**src/rtl/alu_rr_arbiter.sv**
```systemverilog
// Round-robin arbiter sharing one single-cycle ALU among NUM_REQ requesters.
// One transaction in flight; a missing ALU ack completes with an error response.
module alu_rr_arbiter #(
    parameter int NUM_REQ     = 4,
    parameter int DATA_W      = 8,
    parameter int TIMEOUT_CYC = 8
) (
    input  logic                      clk,
    input  logic                      rst_n,
    input  logic [NUM_REQ-1:0]        s_valid,
    output logic [NUM_REQ-1:0]        s_ready,
    input  logic [2*NUM_REQ-1:0]      s_op,
    input  logic [DATA_W*NUM_REQ-1:0] s_a,
    input  logic [DATA_W*NUM_REQ-1:0] s_b,
    output logic [NUM_REQ-1:0]        r_valid,
    input  logic [NUM_REQ-1:0]        r_ready,
    output logic [DATA_W-1:0]         r_data,
    output logic                      r_err,
    output logic                      alu_req,
    output logic [1:0]                alu_op,
    output logic [DATA_W-1:0]         alu_a,
    output logic [DATA_W-1:0]         alu_b,
    input  logic                      alu_ack,
    input  logic [DATA_W-1:0]         alu_y
);

    localparam int unsigned NR = NUM_REQ;
    localparam int          PW = $clog2(NUM_REQ);
    localparam int          CW = $clog2(TIMEOUT_CYC + 1);

    typedef enum logic [1:0] {IDLE, ISSUE, WAIT, RESP} state_t;

    state_t              state, state_nxt;
    logic [PW-1:0]       ptr, id_q, winner;
    logic                found;
    int unsigned         scan_idx;
    logic [1:0]          sel_op, op_q;
    logic [DATA_W-1:0]   sel_a, sel_b, a_q, b_q, result_q;
    logic                err_q;
    logic [CW-1:0]       cnt;
    logic                grant, ack_hit, timeout_hit, resp_done;

    // Round-robin search starting at ptr; also muxes the winner's operands.
    always_comb begin
        winner   = '0;
        found    = 1'b0;
        scan_idx = 0;
        sel_op   = '0;
        sel_a    = '0;
        sel_b    = '0;
        for (int unsigned i = 0; i < NR; i++) begin
            scan_idx = 32'(ptr) + i;
            if (scan_idx >= NR)
                scan_idx = scan_idx - NR;
            if (!found && s_valid[PW'(scan_idx)]) begin
                found  = 1'b1;
                winner = PW'(scan_idx);
                sel_op = s_op[2*scan_idx +: 2];
                sel_a  = s_a[DATA_W*scan_idx +: DATA_W];
                sel_b  = s_b[DATA_W*scan_idx +: DATA_W];
            end
        end
    end

    // State register.
    always_ff @(posedge clk or negedge rst_n) begin
        if (!rst_n)
            state <= IDLE;
        else
            state <= state_nxt;
    end

    // Next-state logic and handshake outputs; s_ready is held low while reset is asserted.
    always_comb begin
        state_nxt   = state;
        s_ready     = '0;
        r_valid     = '0;
        alu_req     = 1'b0;
        grant       = 1'b0;
        ack_hit     = 1'b0;
        timeout_hit = 1'b0;
        resp_done   = 1'b0;
        case (state)
            IDLE: begin
                if (found && rst_n) begin
                    s_ready[winner] = 1'b1;
                    grant           = 1'b1;
                    state_nxt       = ISSUE;
                end
            end
            ISSUE: begin
                alu_req   = 1'b1;
                state_nxt = WAIT;
            end
            WAIT: begin
                if (alu_ack) begin
                    ack_hit   = 1'b1;
                    state_nxt = RESP;
                end else if (cnt == CW'(TIMEOUT_CYC - 1)) begin
                    timeout_hit = 1'b1;
                    state_nxt   = RESP;
                end
            end
            RESP: begin
                r_valid[id_q] = 1'b1;
                if (r_ready[id_q]) begin
                    resp_done = 1'b1;
                    state_nxt = IDLE;
                end
            end
            default: state_nxt = IDLE;
        endcase
    end

    // Latched request, response, timeout counter and round-robin pointer.
    always_ff @(posedge clk or negedge rst_n) begin
        if (!rst_n) begin
            ptr      <= '0;
            id_q     <= '0;
            op_q     <= '0;
            a_q      <= '0;
            b_q      <= '0;
            result_q <= '0;
            err_q    <= 1'b0;
            cnt      <= '0;
        end else begin
            if (grant) begin
                id_q <= winner;
                op_q <= sel_op;
                a_q  <= sel_a;
                b_q  <= sel_b;
            end
            if (state == ISSUE)
                cnt <= '0;
            else if (state == WAIT && !alu_ack)
                cnt <= cnt + CW'(1);
            if (ack_hit) begin
                result_q <= alu_y;
                err_q    <= 1'b0;
            end else if (timeout_hit) begin
                result_q <= '0;
                err_q    <= 1'b1;
            end
            if (resp_done)
                ptr <= (id_q == PW'(NR - 1)) ? '0 : id_q + PW'(1);
        end
    end

    assign alu_op = op_q;
    assign alu_a  = a_q;
    assign alu_b  = b_q;
    assign r_data = result_q;
    assign r_err  = err_q;

endmodule

```
**config.mk**
```make
export PLATFORM = asap7
export DESIGN_NAME = alu_rr_arbiter
export DESIGN_NICKNAME = d
export VERILOG_FILES = /design/src/rtl/alu_rr_arbiter.sv
export SDC_FILE = /design/constraint.sdc
export NUM_CORES = 1
export LEC_CHECK = 0
export BUFFER_PORTS_ARGS = -buffer_cell BUFx2_ASAP7_75t_R
export CORE_ASPECT_RATIO = 0.5
export CORE_MARGIN = 3
export CORE_UTILIZATION = 36
export CORNER = TC
export CTS_CLUSTER_SIZE = 16
export DETAILED_ROUTE_END_ITERATION = 12
export GPL_TIMING_DRIVEN = 0
export PLACE_DENSITY = 0.67
export SYNTH_ARGS = -nofsm -noshare
export SYNTH_HDL_FRONTEND = slang
export SYNTH_SLANG_ARGS = --single-unit
```
**constraint.sdc**
```tcl
# times in ps, capacitances in fF
create_clock -name clk -period 629 [get_ports clk]
set_input_delay 125.8 -clock clk [delete_from_list [all_inputs] [get_ports clk]]
set_output_delay 125.8 -clock clk [all_outputs]
set_load 0.5 [all_outputs]
```
**Word-level counts from Yosys, hierarchy flattened**

Index checks and enable logic that the tools add are counted.

- Register bits after elaboration: 37
- Bits of input ports: 91
- Output and inout port bits: 36
- Word-level logic and storage cells: 128

- Add/sub/neg operators: 9
- $lt $le $gt $ge: 12
- Equality and inequality tests: 8
- Shift-type cells: 12
- Mux-type cells: 63
- Reductions and logical operators: 15

Operators by type and width:

| operator | count |
|---|---|
| $shiftx A32 B33 Y8 | 8 |
| $shiftx A8 B33 Y2 | 4 |
| $mux W31 | 4 |
| $mux W8 | 10 |
| $mux W2 | 13 |
| $mux W1 | 23 |
| $mux W4 | 5 |
| $lt A2 B3 Y1 const B | 6 |
| $sub A3 B3 Y4 const B | 3 |
| $bmux W1 S2 | 5 |
| $ge A3 B3 Y1 const B | 3 |
| $pmux W2 S4 | 1 |
| $logic_and A1 B1 Y1 | 7 |
| $add A2 B2 Y3 const B | 2 |
| $eq A2 B2 Y1 const B | 3 |
| $add A4 B1 Y4 const B | 1 |
| $demux W1 S2 | 2 |
| $eq A4 B3 Y1 const B | 1 |
| $ge A2 B1 Y1 const B | 2 |
| $logic_not A1 Y1 | 4 |
| $ne A2 B2 Y1 const B | 2 |
| $reduce_bool A2 Y1 | 2 |
| $sub A2 B3 Y4 const B | 1 |
| $add A2 B1 Y3 const B | 1 |
| 6 further kinds | 6 |

**Longest topological paths before layout**

- Depth after elaboration: 20
- Gate-level depth with buffers: 9
- Depth with buffers taken out: 6

**Least setup slack after synthesis**

Ideal clock, no wire load.

- Kind: input to output
- From: input port s_valid[1]
- To: output port s_ready[0]
- Arrival: 325.3 ps
- Data required time: 503.2 ps
- Setup slack: 177.9 ps
- Stages: 9
- Buffers on the path: 3
- Path through: BUFx3 > INVx1 > OA211x2 > AO21x1 > BUFx6f > AND2x2 > AO32x1 > BUFx3 > AND2x2

- Longest elaborated chain between the ends: 18
- Elaborated cells on any way between the ends: 30
- Classes of those cells: order compare: 2; mux: 20; reduce/logical: 8

Ends and longest elaborated chain:

| item | line | source |
|---|---|---|
| start: declaration | 10 | `input logic [NUM_REQ-1:0] s_valid,` |
| $bmux W1 S2 | 55 | `if (!found && s_valid[PW'(scan_idx)]) begin` |
| $mux W1 (implied by the code) | 55 |  |
| $mux W1 | 55 |  |
| $logic_not A1 Y1 | 55 |  |
| $logic_and A1 B1 Y1 | 55 |  |
| $mux W1 | 55 |  |
| $logic_not A1 Y1 | 55 |  |
| $logic_and A1 B1 Y1 | 55 |  |
| [2 not listed] | -- |  |
| $logic_and A1 B1 Y1 | 55 |  |
| $mux W2 | 55 |  |
| $lt A2 B3 Y1 (implied by the code) or $ge A2 B1 Y1 (tied branches) | 86 | `s_ready[winner] = 1'b1;` |
| $logic_and A1 B1 Y1 (implied by the code) | 86 |  |
| $mux W1 (implied by the code) | 86 |  |
| $demux W1 S2 | 86 |  |
| $mux W4 (*) | 85 | `if (found && rst_n) begin` |
| $mux W4 (*) | 83 | `case (state)` |
| end: declaration | 11 | `output logic [NUM_REQ-1:0] s_ready,` |

Mark *: on every way between the ends. The rest lies on a longest branch, timed or not. The select of a mux whose other input is x is not followed.

**Worst setup path after layout**

- From: input port rst_n
- To: output port s_ready[3]

- Longest elaborated chain between the ends: 3

Ends and longest elaborated chain:

| item | line | source |
|---|---|---|
| start: declaration | 9 | `input logic rst_n,` |
| $logic_and A1 B1 Y1 | 85 |  |
| $mux W4 | 85 |  |
| $mux W4 | 83 |  |

No other way between the ends.

==> impl_metrics.prom <==
# TYPE chip_impl_metric gauge
chip_impl_metric{name="netlist_instances",unit=""} 589
chip_impl_metric{name="drt_pass1_iterations",unit=""} 4
chip_impl_metric{name="finish.net_count",unit=""} 848
chip_impl_metric{name="fp.coreArea",unit="µm²"} 174
chip_impl_metric{name="maxCapViolations",unit=""} 0
chip_impl_info{name="crit_type",value="in -> out"} 1
chip_impl_metric{name="insertion_delay",unit="ps"} 59
chip_impl_metric{name="clock-sinks",unit=""} 37
chip_impl_metric{name="avgRoutedWirePerCell",unit="µm"} 2.69
chip_impl_metric{name="post_dp_cell_area",unit="µm²"} 77.4
chip_impl_metric{name="finish.instance_area",unit="µm²"} 78.2
chip_impl_metric{name="grtUsageTotal",unit=""} 0.0667
chip_impl_info{name="layout.cells.most_common",value="BUFx2_ASAP7_75t_R"} 1
chip_impl_metric{name="dp.cells",unit=""} 818
chip_impl_info{name="clk_root_buffer_cell",value="BUFx4_ASAP7_75t_R"} 1
chip_impl_metric{name="grt_max_degree",unit=""} 39
chip_impl_metric{name="cell_leakage_power",unit="nW"} 58.8
chip_impl_metric{name="dpl.hpwl",unit="µm"} 1740
chip_impl_metric{name="yosysUniqueCellTypes",unit=""} 30
chip_impl_info{name="mostFrequentLayoutCells",value="BUFx2_ASAP7_75t_R (166), AO21x1_ASAP7_75t_R (83), INVx1_ASAP7_75t_R (75), NAND2x1_ASAP7_75t_R (75), OA21x2_ASAP7_75t_R (68)"} 1
chip_impl_metric{name="dr_total_vias",unit=""} 6286
chip_impl_metric{name="ctsResizeCount",unit=""} 0
chip_impl_metric{name="drv_slew",unit=""} 0
chip_impl_metric{name="clk_pin_slew",unit="ps"} 27
chip_impl_metric{name="crit_fanout",unit=""} 38
chip_impl_metric{name="m3_length",unit="µm"} 974
chip_impl_metric{name="hold_buffers",unit=""} 0
chip_impl_info{name="worst_setup_path_end_kind",value="output pin"} 1
chip_impl_metric{name="worst_ep_required_time",unit="ps"} 503
chip_impl_metric{name="max_freq",unit="MHz"} 1950
chip_impl_metric{name="gp_congestion",unit=""} 0.570
chip_impl_metric{name="post-route-worst-setup-slack",unit="ps"} 115
chip_impl_metric{name="ys_ff_latch",unit=""} 37
chip_impl_metric{name="synth.top_cell.area_share",unit=""} 0.217
chip_impl_metric{name="clock_skew",unit="ps"} 3.66
chip_impl_metric{name="grt_overflow_total",unit=""} 0
chip_impl_metric{name="finalNonFillerCells",unit=""} 826
chip_impl_metric{name="report.final.hold_viol_count",unit=""} 0
chip_impl_metric{name="io_buffers",unit=""} 125
chip_impl_metric{name="h_tree_level_count",unit=""} 2
chip_impl_metric{name="totalPowerFinal",unit="µW"} 871
chip_impl_metric{name="cts_inserted_buffers",unit=""} 5
chip_impl_metric{name="slew_headroom",unit=""} 0.420
chip_impl_metric{name="first_global_vias",unit=""} 5832
chip_impl_metric{name="layout-drive-gt1-share",unit=""} 0.471
chip_impl_metric{name="drc",unit=""} 0
chip_impl_metric{name="ys_warn_count",unit=""} 1
chip_impl_metric{name="setup-violations-final",unit=""} 0
chip_impl_metric{name="pin_count",unit=""} 127
chip_impl_metric{name="antenna_violating_nets_post_route",unit=""} 0
chip_impl_metric{name="place_worst_setup_slack",unit="ps"} 118
chip_impl_info{name="worst_hold_path_type",value="reg -> reg"} 1
chip_impl_metric{name="avgViaCountPerCell",unit=""} 7.61
chip_impl_info{name="clock_tree_from_tritoncts",value="done"} 1
chip_impl_info{name="outcome",value="finished, final reports clean"} 1
chip_impl_metric{name="worstMarginPinSlew",unit="ps"} 185
chip_impl_metric{name="syn2layout_area_growth",unit="%"} 20.8
chip_impl_metric{name="synthesis.area_per_instance",unit="µm²"} 0.110
chip_impl_metric{name="detail_route.wirelength",unit="µm"} 2230
chip_impl_metric{name="die_width",unit="µm"} 25.0
chip_impl_metric{name="fp.dieArea",unit="µm²"} 386
chip_impl_metric{name="final_core_util",unit=""} 0.451
chip_impl_metric{name="initial_core_util",unit=""} 0.373
chip_impl_metric{name="m4RoutedLength",unit="µm"} 263
chip_impl_metric{name="floorplan.rows",unit=""} 34
chip_impl_metric{name="routedLengthm2",unit="µm"} 741
chip_impl_metric{name="synthesis.area",unit="µm²"} 64.7
chip_impl_metric{name="cp_data_arrival_time",unit="ps"} 388
chip_impl_info{name="post-synth-top-area-cell",value="DFFASRHQNx1_ASAP7_75t_R"} 1
chip_impl_metric{name="finalWorstPathRequiredPeriod",unit="ps"} 514
chip_impl_info{name="netlist_top_cells_area",value="DFFASRHQNx1_ASAP7_75t_R (22%), AO21x1_ASAP7_75t_R (11%), OA21x2_ASAP7_75t_R (11%)"} 1
chip_impl_metric{name="grt_pass1_wl",unit="µm"} 3240
chip_impl_metric{name="fin_setup_tns",unit="ps"} 0
chip_impl_info{name="setup_repair_after_global_routing_missed_its_margin",value="no"} 1
chip_impl_metric{name="die-height",unit="µm"} 15.5
chip_impl_metric{name="worst_hold_slack",unit="ps"} 56.2
chip_impl_metric{name="seq_area_frac_synth",unit=""} 0.217
chip_impl_metric{name="irDropWorstVdd",unit="V"} 0.00278
chip_impl_metric{name="detail_route.iter0.violations",unit=""} 150
chip_impl_metric{name="antenna-diode-count",unit=""} 0
chip_impl_metric{name="final_min_period_over_clock_period",unit=""} 0.817
chip_impl_metric{name="power_per_cell_area",unit="nW/µm²"} 11100
chip_impl_metric{name="post_cts.repair.setup_buffers",unit=""} 0
chip_impl_info{name="start_kind",value="input pin"} 1
chip_impl_metric{name="cts.path.max_buffers",unit=""} 2
==> critical path: stages <==
cell and delay (ps):
BUFx2_ASAP7_75t_R 79, AND3x1_ASAP7_75t_R 51, AND2x2_ASAP7_75t_R 32, BUFx2_ASAP7_75t_R 39
NAND2x1_ASAP7_75t_R 16, NOR2x1_ASAP7_75t_R 12, BUFx2_ASAP7_75t_R 19
==> Yosys cell counts (all sizes together) <==
| cell | instances |
|---|---|
| AND2 | 33 |
| AND3 | 8 |
| AO21 | 83 |
| AO22 | 8 |
| AO32 | 4 |
| AOI21 | 9 |
| AOI22 | 18 |
| BUF | 53 |
| DFFASRHQN | 37 |
| INV | 76 |
| NAND2 | 75 |
| NOR2 | 22 |
| NOR3 | 1 |
| OA21 | 68 |
| OA211 | 43 |
| OA22 | 2 |
| OA222 | 17 |
| OA33 | 1 |
| OAI21 | 5 |
| OAI22 | 1 |
| OR2 | 5 |
| OR3 | 11 |
| OR4 | 6 |
| OR5 | 1 |
| TIEHI | 1 |
| XOR2 | 1 |
==> final cells by class <==
| cell class | instances | area, µm² |
|---|---|---|
| Multi-Input combinational cell | 422 | 43.1 |
| Clock buffer | 5 | 0.510 |
| Tap cell | 68 | 1.98 |
| Inverter | 76 | 3.34 |
| Sequential cell | 37 | 14.0 |
| Tie cell | 37 | 1.62 |
| Fill cell | 947 | 95.3 |
| Timing Repair Buffer | 125 | 9.11 |
| Buffer | 53 | 4.24 |
| Clock inverter | 3 | 0.262 |
==> registers in the layout, indices dropped and copies added, names as in the netlist <==
| signal | count |
|---|---|
| alu_b | 8 |
| r_err | 1 |
| alu_a | 8 |
| r_data | 8 |
| ptr | 2 |
| state | 2 |
| id_q | 2 |
| alu_op | 2 |
| cnt | 4 |
==> per-layer routing <==
metal	part of all wire	vias to the layer above	GRT usage
M1	-	2363	-
M2	0.33	3298	0.130
M3	0.44	494	0.125
M4	0.12	125	0.0283
M5	0.11	6	0.0442
M6	0.00045	0	0
M7	0	-	0
==> power by group <==
part	switching, mW	internal [mW]
Combinational	0.344	0.340
Clock	0.0294	0.0169
Sequential	0.0255	0.115
Total	0.398	0.472
==> worst paths after layout <==
path / slack, ps / cells after the start / start / to
min in group asynchronous: 94 / 1 / rst_n / r_data[5]$_DFFE_PN0P_
hold reg to reg: 56 / 1 / alu_a[4]$_DFFE_PN0P_ / alu_a[4]$_DFFE_PN0P_
max in group asynchronous: 494 / 1 / rst_n / alu_b[5]$_DFFE_PN0P_
setup reg to reg: 311 / 7 / ptr[1]$_DFFE_PN0P_ / alu_a[7]$_DFFE_PN0P_
setup / recovery: 115 / 7 / rst_n / s_ready[3]
hold / removal: 56 / 1 / alu_a[4]$_DFFE_PN0P_ / alu_a[4]$_DFFE_PN0P_
==> logic make-up after synthesis <==
logic type | synth area share
flip-flops | 0.217
AO/OA/AOI/OAI | 0.441
buffers and inverters | 0.117
other | 0.000676
XOR/XNOR | 0.00248
AND/OR/NAND/NOR | 0.222
Power figures use the tool's default switching activity.
